[src/rtl/adc_uart_pkg.sv]
// Shared types and constants for the waveform-to-UART frame packer.
package adc_uart_pkg;

  typedef enum logic [2:0] {
    ST_IDLE    = 3'd0,
    ST_HDR     = 3'd1,
    ST_FETCH   = 3'd2,
    ST_WAIT_RD = 3'd3,
    ST_S_HI    = 3'd4,
    ST_S_LO    = 3'd5,
    ST_CSUM    = 3'd6,
    ST_DONE    = 3'd7
  } packer_state_t;

  localparam logic [7:0]  SYNC0   = 8'hA5;
  localparam logic [7:0]  SYNC1   = 8'h5A;
  localparam int unsigned HDR_LEN = 6;

  function automatic logic [7:0] csum_add(input logic [7:0] acc, input logic [7:0] b);
    return acc + b;
  endfunction

endpackage

[src/rtl/wave_uart_packer.sv]
// Serialises one captured waveform into a framed byte stream:
// sync, wave number, sample count, samples (hi/lo), 8-bit checksum.
module wave_uart_packer
  import adc_uart_pkg::*;
#(
  parameter int unsigned N_SAMPLES = 1000,
  parameter int unsigned ADDR_W    = 10,
  parameter int unsigned DATA_W    = 14
) (
  input  logic              clk_50,
  input  logic              reset_n,
  input  logic              start,
  input  logic              sel_fir,
  input  logic [15:0]       wave_num,
  output logic [ADDR_W-1:0] rd_addr,
  output logic              rd_sel,
  input  logic [DATA_W-1:0] rd_data,
  output logic [7:0]        tx_data,
  output logic              tx_valid,
  input  logic              tx_ready,
  output logic              busy,
  output logic              done
);

  localparam logic [15:0]       N_WORD = 16'(N_SAMPLES);
  localparam logic [ADDR_W-1:0] K_LAST = ADDR_W'(N_SAMPLES - 1);
  localparam logic [2:0]        I_LAST = 3'(HDR_LEN - 1);

  packer_state_t     state_q;
  logic [2:0]        idx_q;
  logic [ADDR_W-1:0] k_q;
  logic [15:0]       wave_q;
  logic [15:0]       sample_q;
  logic [7:0]        csum_q;
  logic [ADDR_W-1:0] rd_addr_q;
  logic              rd_sel_q;
  logic [7:0]        tx_data_q;
  logic              tx_valid_q;
  logic              busy_q;
  logic              done_q;

  logic              accept_d;
  logic [15:0]       rd_ext_d;
  logic [7:0]        csum_d;

  assign accept_d = tx_valid_q && tx_ready;
  assign rd_ext_d = 16'(rd_data);
  assign csum_d   = csum_add(csum_q, tx_data_q);

  function automatic logic [7:0] hdr_byte(input logic [2:0] i, input logic [15:0] w);
    case (i)
      3'd0:    return SYNC0;
      3'd1:    return SYNC1;
      3'd2:    return w[15:8];
      3'd3:    return w[7:0];
      3'd4:    return N_WORD[15:8];
      3'd5:    return N_WORD[7:0];
      default: return 8'h00;
    endcase
  endfunction

  // Frame sequencer; every output is a register updated here.
  always_ff @(posedge clk_50 or negedge reset_n) begin
    if (!reset_n) begin
      state_q    <= ST_IDLE;
      idx_q      <= 3'd0;
      k_q        <= '0;
      wave_q     <= 16'h0000;
      sample_q   <= 16'h0000;
      csum_q     <= 8'h00;
      rd_addr_q  <= '0;
      rd_sel_q   <= 1'b0;
      tx_data_q  <= 8'h00;
      tx_valid_q <= 1'b0;
      busy_q     <= 1'b0;
      done_q     <= 1'b0;
    end else begin
      done_q <= 1'b0;
      case (state_q)
        ST_IDLE: begin
          if (start) begin
            state_q    <= ST_HDR;
            idx_q      <= 3'd0;
            k_q        <= '0;
            csum_q     <= 8'h00;
            wave_q     <= wave_num;
            rd_sel_q   <= sel_fir;
            tx_data_q  <= SYNC0;
            tx_valid_q <= 1'b1;
            busy_q     <= 1'b1;
          end
        end
        ST_HDR: begin
          if (accept_d) begin
            // Sync bytes (idx 0,1) are excluded from the checksum.
            if (idx_q >= 3'd2) csum_q <= csum_d;
            if (idx_q == I_LAST) begin
              state_q    <= ST_FETCH;
              tx_valid_q <= 1'b0;
              rd_addr_q  <= k_q;
            end else begin
              idx_q     <= idx_q + 3'd1;
              tx_data_q <= hdr_byte(idx_q + 3'd1, wave_q);
            end
          end
        end
        ST_FETCH: state_q <= ST_WAIT_RD;
        ST_WAIT_RD: begin
          sample_q   <= rd_ext_d;
          tx_data_q  <= rd_ext_d[15:8];
          tx_valid_q <= 1'b1;
          state_q    <= ST_S_HI;
        end
        ST_S_HI: begin
          if (accept_d) begin
            csum_q    <= csum_d;
            tx_data_q <= sample_q[7:0];
            state_q   <= ST_S_LO;
          end
        end
        ST_S_LO: begin
          if (accept_d) begin
            csum_q <= csum_d;
            if (k_q == K_LAST) begin
              tx_data_q <= csum_d;
              state_q   <= ST_CSUM;
            end else begin
              k_q        <= k_q + ADDR_W'(1);
              rd_addr_q  <= k_q + ADDR_W'(1);
              tx_valid_q <= 1'b0;
              state_q    <= ST_FETCH;
            end
          end
        end
        ST_CSUM: begin
          if (accept_d) begin
            tx_valid_q <= 1'b0;
            tx_data_q  <= 8'h00;
            done_q     <= 1'b1;
            state_q    <= ST_DONE;
          end
        end
        ST_DONE: begin
          busy_q  <= 1'b0;
          state_q <= ST_IDLE;
        end
        default: begin
          state_q    <= ST_IDLE;
          tx_valid_q <= 1'b0;
          busy_q     <= 1'b0;
        end
      endcase
    end
  end

  assign rd_addr  = rd_addr_q;
  assign rd_sel   = rd_sel_q;
  assign tx_data  = tx_data_q;
  assign tx_valid = tx_valid_q;
  assign busy     = busy_q;
  assign done     = done_q;

endmodule

[config.mk]
export PLATFORM = ihp-sg13g2
export DESIGN_NAME = wave_uart_packer
export DESIGN_NICKNAME = d
export VERILOG_FILES = /design/src/rtl/adc_uart_pkg.sv /design/src/rtl/wave_uart_packer.sv
export SDC_FILE = /design/constraint.sdc
export NUM_CORES = 1
export LEC_CHECK = 0
export CAP_MARGIN = 20
export CELL_PAD_IN_SITES_DETAIL_PLACEMENT = 1
export CELL_PAD_IN_SITES_GLOBAL_PLACEMENT = 1
export CORE_ASPECT_RATIO = 1.2
export CORE_MARGIN = 30
export CORE_UTILIZATION = 50
export CTS_BUF_LIST = sg13g2_buf_8
export CTS_CLUSTER_DIAMETER = 40
export DETAILED_ROUTE_END_ITERATION = 6
export DONT_BUFFER_PORTS = 1
export GPL_ROUTABILITY_DRIVEN = 0
export PLACE_DENSITY = 0.82
export SLEW_MARGIN = 0
export SYNTH_ARGS = -nofsm -noshare
export SYNTH_HDL_FRONTEND = slang
export SYNTH_SLANG_ARGS = --single-unit
[constraint.sdc]
create_clock -name clk_50 -period 4.15 [get_ports clk_50]
set_clock_uncertainty 0.2 [all_clocks]
set_input_delay 0 -clock clk_50 [delete_from_list [all_inputs] [get_ports clk_50]]
set_output_delay 0 -clock clk_50 [all_outputs]
set_load 0.005 [all_outputs]
==> results.yml, run 1 <==
floorplan:
  start_util: 0.509
  die_width_um: 172
  die_span_in_y_um: 194
  rows: 35
  num_tap_cells: 0
  core_mm2: 0.0147
  fp.dieArea_mm2: 0.0333
  ios: 57
final_layout:
  final_cells: 519
  areaGrowthSynthToFinish_pct: 10.7
  fillers: 956
  layout.cell_area.non_filler_mm2: 0.00827
  multi_input_combinational_cell_area_mm2: 0.00343
  insertedDiodeCount: 0
  design.final.nets: 546
  final-seq-area_mm2: 0.00343
  final_layout_size_suffix_gt1_frac: 0.0462
detailed_routing:
  antenna_left: 0
  top_layer_used: "Metal5"
  route.vias.total: 3588
  route.layer.metal2.wl_mm: 9.52
  detail_route.wl_per_cell_um: 32.8
  dr.pass1.iters: 4
  detailedRoute.firstIterationViolations: 202
  dr_wl_metal4_um: 827
  remaining_routing_drc_violations: 0
  metal3RoutedLength_mm: 6.67
  finalWirelength_mm: 17.0
  routed_via_density: 6.91
synthesis:
  post_synth_main_area_contributors: "sg13g2_dfrbpq_1 46%, sg13g2_o21ai_1 8.3%, sg13g2_mux2_1 7.3%"
  synthesis.nets: 491
  synthDominantCellAreaShare: 0.459
  ys.flop_type: "sg13g2_dfrbpq_1"
  yosysWarnings: 1
  synth_area_per_cell_um2: 16.4
  synthTopCellsByCount: "70 x sg13g2_dfrbpq_1, 68 x sg13g2_o21ai_1, 46 x sg13g2_nand2_1, 38 x sg13g2_nor2_1, 30 x sg13g2_mux2_1"
  post-synth-top-area-cell: "sg13g2_dfrbpq_1"
  synth_cell_types: 35
  synth.cell_area_mm2: 0.00747
  most_used_standard_cell_by_instance_count_after_synthesis: "sg13g2_dfrbpq_1"
  sequential_to_total_area_share_from_yosys_stat: 0.459
  synth-seq-cells: 70
  netlist_instances: 456
placement:
  pre_cts_setup_slack_ns: 2.20
  io_buffers: 0
  post-place-cells: 445
  post_dp_cell_area_mm2: 0.00715
  detailedPlacementHpwl_mm: 11.8
timing:
  slew_limit_headroom: 0.851
  drv_fanout: 1
  final-hold-violation-count: 0
  final-setup-viol-count: 0
  crit_path_time_final_ns: 1.98
  max_slew.worst_pin.slew_ns: 0.373
  setup-tns-final_ns: 0
  slew_viol_final: 0
  finalCritPeriodShare: 0.477
  achievable-frequency_mhz: 506
  setup_ws_ns: 2.17
  rsz0062_at_grt: "false"
power:
  internal_power_mw: 1.92
  power.share.switching: 0.304
  combPwrFrac: 0.316
  seqPwrFrac: 0.505
  vdd.ir_drop.worst_uv: 3170
  power_frac_clock: 0.179
  switchingPower_uw: 839
  power_density_mw_per_mm2: 333
  post_layout_total_power_mw: 2.76
  static-leakage-power_nw: 400
flow_run:
  cap_viol_max_count: 0
critical_path:
  critPathSlowestCell: "sg13g2_dfrbpq_1"
  timing_worst_setup_path_type: "reg2reg"
  critPathTopFamily: "buffers and inverters"
  critPathCaptureType: "flop"
  crit_path_max_fanout: 8
  critical-path-max-stage-delay_ns: 0.26
  critPathRequiredTime_ns: 4.05
  arrival_ns: 1.88
  critical_path.n_buffers_inverters: 5
  critPathLaunchType: "flop"
  crit_path_cell_trace: "buf_1 > buf_1 > inv_1 > buf_1 > nor3_2 > buf_1 > nand3_1 > xor2_1 > o21ai_1"
  worst_path_most_repeated_cell: "sg13g2_buf_1"
global_route:
  vias_in_the_first_global_route: 3534
  antenna_found_initial: 0
  grt_max_degree: 71
  grt.overflow.total: 0
  grt_util_all_layers: 0.0696
  grt_pass1_wl_mm: 25.8
clock_tree:
  setup_buffers_after_cts: 0
  clk_latency_worst_skew_pair_ns: 0.23
  tritoncts_clock_tree: "done"
  root_buffer: "sg13g2_buf_8"
  cts_buffers: 17
  clk_pin_slew_worst_paths_ns: 0.03
  cts_buffer_depth: 2
  clock_sink_count: 70
  cts-htree-levels: 4
status:
  failed_checks: "fanout limit"
  outcome: "finished with violations"
min_path:
  timing.hold.worst.class: "in2reg"
==> power groups by stage <==
stage	Sequential (mW)	Combinational, mW	Clock (mW)
floorplan	1.31	0.735	0
detailed placement	1.40	0.802	0
global placement	1.39	0.770	0
global route	1.42	0.957	0.530
CTS	1.40	0.854	0.502
finish	1.39	0.870	0.495
==> per-stage QoR <==
stage | hold slack [ns] | utilization
floorplan | -0.103 | -
global placement | -0.0691 | 0.487
detailed placement | -0.0675 | 0.487
CTS | 0.0459 | 0.558
global route | 0.0523 | 0.564
finish | 0.0625 | 0.564
==> per-layer routing <==
layer | track usage | up-vias
Metal2 | 0.195 | 1703
Metal3 | 0.0931 | 133
Metal1 | - | 1750
Metal4 | 0.00218 | 2
Metal5 | 0 | -
==> final timing paths <==
check                                             from                     end  slack [ns]  cells past startpoint
worst max-delay path            state_q[2]$_DFFE_PN0P_  rd_addr[5]$_DFFE_PN0P_        2.17                      9
worst min-delay path                      wave_num[10]  wave_q[10]$_DFFE_PN0P_        0.06                      2
worst max register to register  state_q[2]$_DFFE_PN0P_  rd_addr[5]$_DFFE_PN0P_        2.17                      9
worst min register to register  rd_addr[3]$_DFFE_PN0P_  rd_addr[3]$_DFFE_PN0P_        0.10                      2
max in group asynchronous                      reset_n  wave_q[14]$_DFFE_PN0P_        2.60                      5
min in group asynchronous                      reset_n  rd_addr[6]$_DFFE_PN0P_        0.31                      2
==> logic make-up after synthesis <==
logic type	count (synthesis)	synth area share
AO/OA/AOI/OAI	123	0.163
XOR/XNOR	24	0.0466
buffers and inverters	54	0.0821
flip-flops	70	0.459
multiplexers	30	0.0729
AND/OR/NAND/NOR	155	0.176
==> state kept, by name, indices dropped and copies added, names as in the netlist <==
| name | count |
|---|---|
| tx_valid | 1 |
| k_q | 10 |
| rd_addr | 10 |
| state_q | 3 |
| idx_q | 3 |
| rd_sel | 1 |
| csum_q | 8 |
| done | 1 |
| busy | 1 |
| sample_q | 8 |
| wave_q | 16 |
| tx_data | 8 |
==> layout by cell type, fill, tap and decap left out, drive strengths merged, types with 16 or more instances in the layout <==
cell	count
buf	56
mux2	30
dfrbpq	70
nand2	48
nor2	38
a21oi	28
o21ai	68
inv	25
dlygate4sd3	36
nand3	16
==> cell type report <==
| cell class | count | area share |
|---|---|---|
| inverters | 15 | 0.0101 |
| repair buffers | 75 | 0.105 |
| clock inverters | 10 | 0.00658 |
| clock buffers | 17 | 0.0485 |
| flip-flops and latches | 70 | 0.415 |
| multi-input cells | 332 | 0.415 |
==> what timing repair did <==
item | in CTS | in global routing
hold endpoints to repair | 110 | 0
resized for setup | 0 | 0
hold buffers | 36 | 0
(Power assumes the default switching activity.)
==> run 2, diff against run 1 <==
- ABC_AREA: unset -> 1
- PLACE_DENSITY: 0.82 -> 0.83
- clock period: 4.15 -> 1.9 ns (I/O delays scaled with it)
==> run 2 against run 1 <==
  * Fmax is 15% higher
  * Setup slack worse by 2.0 ns
  * Total power is 14% higher
  * Area after synthesis is 11% lower
  * Clock-buffer cell count stayed put
  * Flip-flop and latch count stayed put
  * Highest routed layer unchanged
  * Global-route usage is 0.053 points higher
  * Die area is 7.4% lower
  * Final area is 5.0% lower
  * The run still ends with fanout limit unresolved
  * First-iteration DRC count is 40% lower
  * Hold slack better by 0.012 ns
  * Largest power group unchanged
==> results.yml, run 2 <==
status:
  outcome: "finished with violations"
  failed_checks: "fanout limit"
detailed_routing:
  detail_route.wl_per_cell_um: 31.7
  antenna_left: 0
  routed_via_density: 6.46
  detailedRoute.firstIterationViolations: 121
  dr.pass1.iters: 4
  remaining_routing_drc_violations: 0
  route.vias.total: 3161
  finalWirelength_mm: 15.5
timing:
  rsz0062_at_grt: "false"
  crit_path_time_final_ns: 1.73
  finalCritPeriodShare: 0.908
  slew_viol_final: 0
  final-setup-viol-count: 0
  drv_fanout: 2
  achievable-frequency_mhz: 579
  final-hold-violation-count: 0
  max_slew.worst_pin.slew_ns: 0.377
  hold-worst-slack_ns: 0.0746
  setup-tns-final_ns: 0
  slew_limit_headroom: 0.850
global_route:
  globalRoutemetal3Util: 0.0946
  grt_max_degree: 71
  antenna_found_initial: 0
  grt_use_metal4: 0
  grt.metal2_usage: 0.198
  grt_pass1_wl_mm: 23.5
  grt.overflow.total: 0
  grt_most_used_layer: "Metal2"
  vias_in_the_first_global_route: 3264
  grt_util_all_layers: 0.0702
min_path:
  timing.hold.worst.class: "in2reg"
clock_tree:
  cts_buffers: 17
  clk_latency_worst_skew_pair_ns: 0.22
  cts_buffer_depth: 2
  tritoncts_clock_tree: "done"
  root_buffer: "sg13g2_buf_8"
  clock_sink_count: 70
  clk_pin_slew_worst_paths_ns: 0.03
  cts-htree-levels: 4
synthesis:
  post_synth_main_area_contributors: "sg13g2_dfrbpq_1 52%, sg13g2_nand2_1 8.7%, sg13g2_mux2_1 7.9%"
  synth_area_per_cell_um2: 16.2
  synthesis.nets: 447
  sequential_to_total_area_share_from_yosys_stat: 0.515
  ys.flop_type: "sg13g2_dfrbpq_1"
  netlist_instances: 412
  synth_cell_types: 29
  synthTopCellsByCount: "80 x sg13g2_nand2_1, 70 x sg13g2_dfrbpq_1, 48 x sg13g2_inv_1, 29 x sg13g2_mux2_1, 27 x sg13g2_o21ai_1"
  most_used_standard_cell_by_instance_count_after_synthesis: "sg13g2_nand2_1"
  yosysWarnings: 1
  synthDominantCellAreaShare: 0.515
  synth.cell_area_mm2: 0.00666
  synth-seq-cells: 70
  post-synth-top-area-cell: "sg13g2_dfrbpq_1"
floorplan:
  num_tap_cells: 0
  start_util: 0.510
  die_width_um: 165
  rows: 33
  ios: 57
  core_mm2: 0.0131
  die_span_in_y_um: 186
  fp.dieArea_mm2: 0.0308
flow_run:
  cap_viol_max_count: 0
critical_path:
  timing_worst_setup_path_type: "reg2reg"
  critPathTopFamily: "simple AND/OR/NAND/NOR gates"
  worst_setup_startpoint: "tx_data[0]$_DFFE_PN0P_"
  timing.reg2reg.worst_path_depth: 14
  critical_path.n_buffers_inverters: 0
  crit_path_max_fanout: 4
  critPathRequiredTime_ns: 1.80
  crit_path_cell_trace: "nand2_1 > o21ai_1 > nand2_1 > nand2_1 > nand2_1 > nand2_1 > nand2_1 > nand2_1 > nand2_1 > nand2_1 > nand2_1 > nand3_1 > nand3_1 > a21oi_1"
  worst_r2r_startpoint: "tx_data[0]$_DFFE_PN0P_"
  critPathLaunchType: "flop"
  critPathSlowestCell: "sg13g2_dfrbpq_1"
  critical-path-max-stage-delay_ns: 0.26
  arrival_ns: 1.62
  critPathCaptureType: "flop"
  setup.reg_to_reg.worst_slack_ns: 0.17
  r2r_end: "tx_data[7]$_DFFE_PN0P_"
  timing.critical_path.depth: 14
  crit_end: "tx_data[7]$_DFFE_PN0P_"
  worst_path_most_repeated_cell: "sg13g2_nand2_1"
final_layout:
  largest_register_ffs: 16
  insertedDiodeCount: 0
  registers.top_by_ff_count: "wave_q"
  final_cells: 489
  final_layout_size_suffix_gt1_frac: 0.0920
  design.final.nets: 516
  most-common-layout-cells: "80 x sg13g2_nand2_1, 70 x sg13g2_dfrbpq_1, 58 x sg13g2_inv_1"
  fillers: 844
  mostFrequentLayoutCell: "sg13g2_nand2_1"
  areaGrowthSynthToFinish_pct: 18.0
placement:
  io_buffers: 0
  detailedPlacementHpwl_mm: 10.4
  post-place-cells: 421
power:
  vdd.ir_drop.worst_uv: 5770
  static-leakage-power_nw: 324
  power_density_mw_per_mm2: 400
==> run 2: changes by cell type after synthesis, moves of 6 or more <==
cell,change
sg13g2_inv_2,+6
sg13g2_buf_1,-9
sg13g2_o21ai_1,-41
sg13g2_nor2_1,-13
sg13g2_nor2_2,+8
sg13g2_and2_1,-9
sg13g2_buf_8,-6
sg13g2_buf_2,-9
sg13g2_nand2b_1,-12
sg13g2_a21o_1,-6
sg13g2_nand2_1,+34
sg13g2_nand3_1,-7
sg13g2_xnor2_1,-7
sg13g2_inv_1,+34
==> run 2: final cells by class <==
class,count,area [um^2],share of cell area
Clock buffer,17,401,0.0511
Inverter,57,334,0.0425
Sequential cell,70,3430,0.437
Timing Repair Buffer,58,818,0.104
Multi-Input combinational cell,277,2810,0.358
Clock inverter,10,54.4,0.00693
==> run 2: worst min path at each step <==
stage	endpoint	cells past startpoint	start
after floorplan	busy$_DFFE_PN0P_	0	reset_n
after global placement	sample_q[5]$_DFFE_PN0P_	2	rd_data[5]
after detailed placement	sample_q[5]$_DFFE_PN0P_	2	rd_data[5]
after CTS	rd_addr[6]$_DFFE_PN0P_	0	reset_n
after global routing	wave_q[7]$_DFFE_PN0P_	2	wave_num[7]
final	sample_q[5]$_DFFE_PN0P_	3	rd_data[5]
==> run 2: layer usage <==
metal | wire length [um] | share of wire | up-vias
Metal1 | - | - | 1571
Metal2 | 8710 | 0.56 | 1496
Metal3 | 6050 | 0.39 | 90
Metal4 | 726 | 0.047 | 4
Metal5 | 39 | 0.0025 | -
==> run 2: worst register-to-register path, delay by kind of cell, from the launching register on <==
family | cells | stage delay [ns]
AND/OR/NAND/NOR | 12 | 0.90
AO/OA/AOI/OAI | 2 | 0.24
flip-flops | 1 | 0.26
==> run 2: power breakdown <==
group	internal (mW)	switching, mW
clock network	0.666	0.426
registers	1.96	0.00435
logic	0.0506	0.0376
==> run 2: through the flow <==
stage / area [um^2] / total power, mW / setup slack [ns] / utilization
after floorplan: 6660 / 1.99 / 0.345 / -
after global placement: 6710 / 1.99 / 0.188 / 0.514
after detailed placement: 6710 / 2.00 / 0.114 / 0.514
after CTS: 7780 / 3.13 / 0.102 / 0.596
after global routing: 7850 / 3.22 / 0.0133 / 0.601
final: 7850 / 3.14 / 0.174 / 0.601
==> run 2: cells by family after synthesis <==
logic type      after synthesis  share of synthesized area
simple gates                155                      0.193
mux                          29                     0.0791
compound gates               77                      0.116
xor+xnor                     16                     0.0349
buf+inv                      65                     0.0619
flops                        70                      0.515
==> run 2: repair_timing <==
| action | CTS | global route |
|---|---|---|
| hold buffers | 38 | 2 |
| hold endpoints to repair | 109 | 70 |
| endpoints found under the setup margin | 0 | 3 |
| resized for setup | 0 | 0 |
| setup buffers | 0 | 1 |
==> run 3, diff against run 2 <==
- HOLD_SLACK_MARGIN: unset -> 0.1
==> run 3 against run 2 <==
  * Hold slack gained 0.033 ns
  * First-iteration DRC count grew 60%
  * Setup slack lost 0.10 ns
  * The flow still finishes with violations (fanout limit)
  * Critical path type unchanged
  * Combinational power grew 2%
  * Die area is the same
  * Flip-flop and latch count is the same
==> results.yml, run 3 (synthesis results as in run 2) <==
floorplan:
  fp.dieArea_mm2: 0.0308
  die_width_um: 165
  ios: 57
  core_mm2: 0.0131
  start_util: 0.510
  num_tap_cells: 0
  die_span_in_y_um: 186
  rows: 33
global_route:
  grt_util_all_layers: 0.0775
  grt.overflow.total: 0
  vias_in_the_first_global_route: 3459
  grt_max_degree: 71
  antenna_found_initial: 0
  grt_pass1_wl_mm: 25.8
final_layout:
  registers.top_by_ff_count: "wave_q"
  mostFrequentLayoutCell: "sg13g2_nand2_1"
  final_cells: 509
  most-common-layout-cells: "79 x sg13g2_nand2_1, 68 x sg13g2_dfrbpq_1, 59 x sg13g2_dlygate4sd3_1"
  insertedDiodeCount: 0
  fillers: 832
  largest_register_ffs: 16
  areaGrowthSynthToFinish_pct: 23.2
  design.final.nets: 536
  final_layout_size_suffix_gt1_frac: 0.0982
  layout.cell_area.non_filler_mm2: 0.00820
detailed_routing:
  top_layer_used: "Metal4"
  detail_route.wl_per_cell_um: 33.7
  dr_wl_metal4_um: 557
  dr.pass1.iters: 4
  routed_via_density: 6.51
  route.layer.metal2.wl_mm: 10.2
  detailedRoute.firstIterationViolations: 194
  finalWirelength_mm: 17.1
  metal3RoutedLength_mm: 6.36
  remaining_routing_drc_violations: 0
  antenna_left: 0
  route.vias.total: 3313
timing:
  rsz0062_at_grt: "false"
  finalCritPeriodShare: 0.963
  final-setup-viol-count: 0
  crit_path_time_final_ns: 1.83
  max_slew.worst_pin.slew_ns: 0.370
  final-hold-violation-count: 0
  slew_viol_final: 0
  slew_limit_headroom: 0.852
  drv_fanout: 2
  setup-tns-final_ns: 0
  achievable-frequency_mhz: 546
critical_path:
  critPathCaptureType: "flop"
  critical-path-max-stage-delay_ns: 0.26
  critPathTopFamily: "simple AND/OR/NAND/NOR gates"
  worst_r2r_startpoint: "state_q[1]$_DFFE_PN0P_"
  critPathLaunchType: "flop"
  timing_worst_setup_path_type: "reg2reg"
  critPathSlowestCell: "sg13g2_dfrbpq_1"
  critical_path.n_buffers_inverters: 4
  crit_path_max_fanout: 7
  r2r_end: "tx_data[6]$_DFFE_PN0P_"
  setup.reg_to_reg.worst_slack_ns: 0.07
  critPathRequiredTime_ns: 1.79
  arrival_ns: 1.72
  crit_path_cell_trace: "nor2_2 > inv_2 > nor2_2 > inv_2 > nor2_1 > a21oi_2 > nand2_2 > a21oi_2 > inv_2 > nor3_2 > inv_2 > a221oi_1 > a22oi_1"
  worst_path_most_repeated_cell: "sg13g2_inv_2"
  timing.reg2reg.worst_path_depth: 13
  timing.critical_path.depth: 13
clock_tree:
  cts_buffers: 17
  root_buffer: "sg13g2_buf_8"
  cts_buffer_depth: 2
  cts-htree-levels: 4
  clk_latency_worst_skew_pair_ns: 0.23
  clk_pin_slew_worst_paths_ns: 0.03
  clock_sink_count: 70
  tritoncts_clock_tree: "done"
placement:
  post-place-cells: 421
  post_dp_cell_area_mm2: 0.00671
  detailedPlacementHpwl_mm: 10.4
  io_buffers: 0
power:
  static-leakage-power_nw: 308
  power.share.switching: 0.159
  internal_power_mw: 2.67
  switchingPower_uw: 505
  power_density_mw_per_mm2: 388
  seqPwrFrac: 0.617
  combPwrFrac: 0.028
  power_frac_clock: 0.355
  vdd.ir_drop.worst_uv: 4880
min_path:
  worstHoldPathCells: 2
  hp-start: "rd_addr[5]$_DFFE_PN0P_"
  worstHoldEndpoint: "rd_addr[5]$_DFFE_PN0P_"
  timing.hold.worst.class: "reg2reg"
status:
  failed_checks: "fanout limit"
  outcome: "finished with violations"
flow_run:
  cap_viol_max_count: 0
run 3: power groups by stage:
| stage | Combinational [mW] | Sequential, mW | Clock [mW] |
|---|---|---|---|
| 6_report | 0.0897 | 1.96 | 1.13 |
| 5_1_grt | 0.0952 | 1.96 | 1.19 |
| 4_1_cts | 0.0631 | 1.96 | 1.11 |
| 3_5_place_dp | 0.0190 | 1.98 | 0 |
| 3_3_place_gp | 0.0180 | 1.98 | 0 |
| 2_1_floorplan | 0.0162 | 1.98 | 0 |
run 3: worst max path at each step:
stage	end	slack, ns	start
after floorplan	csum_q[7]$_DFFE_PN0P_	0.35	state_q[1]$_DFFE_PN0P_
after global placement	rd_addr[2]$_DFFE_PN0P_	0.19	state_q[0]$_DFFE_PN0P_
after global routing	tx_data[6]$_DFFE_PN0P_	0.002	tx_valid$_DFFE_PN0P_
final	tx_data[6]$_DFFE_PN0P_	0.07	state_q[1]$_DFFE_PN0P_
after detailed placement	tx_data[7]$_DFFE_PN0P_	0.11	tx_data[0]$_DFFE_PN0P_
after CTS	sample_q[5]$_DFFE_PN0P_	0.02	state_q[0]$_DFFE_PN0P_
run 3: worst reg2reg max path: stages, from the launching register on:
cell and delay [ns]:
sg13g2_dfrbpq_1 0.26, sg13g2_nor2_2 0.08, sg13g2_inv_2 0.06, sg13g2_nor2_2 0.06
sg13g2_inv_2 0.06, sg13g2_nor2_1 0.07, sg13g2_a21oi_2 0.12, sg13g2_nand2_2 0.07
sg13g2_a21oi_2 0.09, sg13g2_inv_2 0.06, sg13g2_nor3_2 0.18, sg13g2_inv_2 0.13
sg13g2_a221oi_1 0.15, sg13g2_a22oi_1 0.10
run 3: final cells by class:
type | instances | area, um^2 | share of cell area
clock buffers | 17 | 401 | 0.0489
clock inverters | 10 | 54.4 | 0.00664
inverters | 57 | 334 | 0.0407
multi-input cells | 277 | 2820 | 0.344
flip-flops and latches | 70 | 3430 | 0.419
repair buffers | 78 | 1160 | 0.141
run 3: layer usage:
layer	global-route usage	vias up
Metal5	0	-
Metal4	0.00297	0
Metal2	0.222	1625
Metal1	-	1609
Metal3	0.0991	79
run 3: timing repair:
item,in CTS,in global routing
setup buffers,0,1
setup endpoints to repair,0,14
hold buffers,58,2
endpoints found under the hold margin,112,70
resized for setup,0,7
run 3: through the flow:
step	total power [mW]	util	hold slack [ns]	setup slack (ns)
after detailed placement	2.00	0.514	-0.0824	0.114
after global routing	3.25	0.628	0.136	0.00159
final	3.18	0.628	0.108	0.0694
after floorplan	1.99	-	-0.103	0.345
after CTS	3.13	0.621	-0.304	0.0179
after global placement	1.99	0.514	-0.0861	0.188
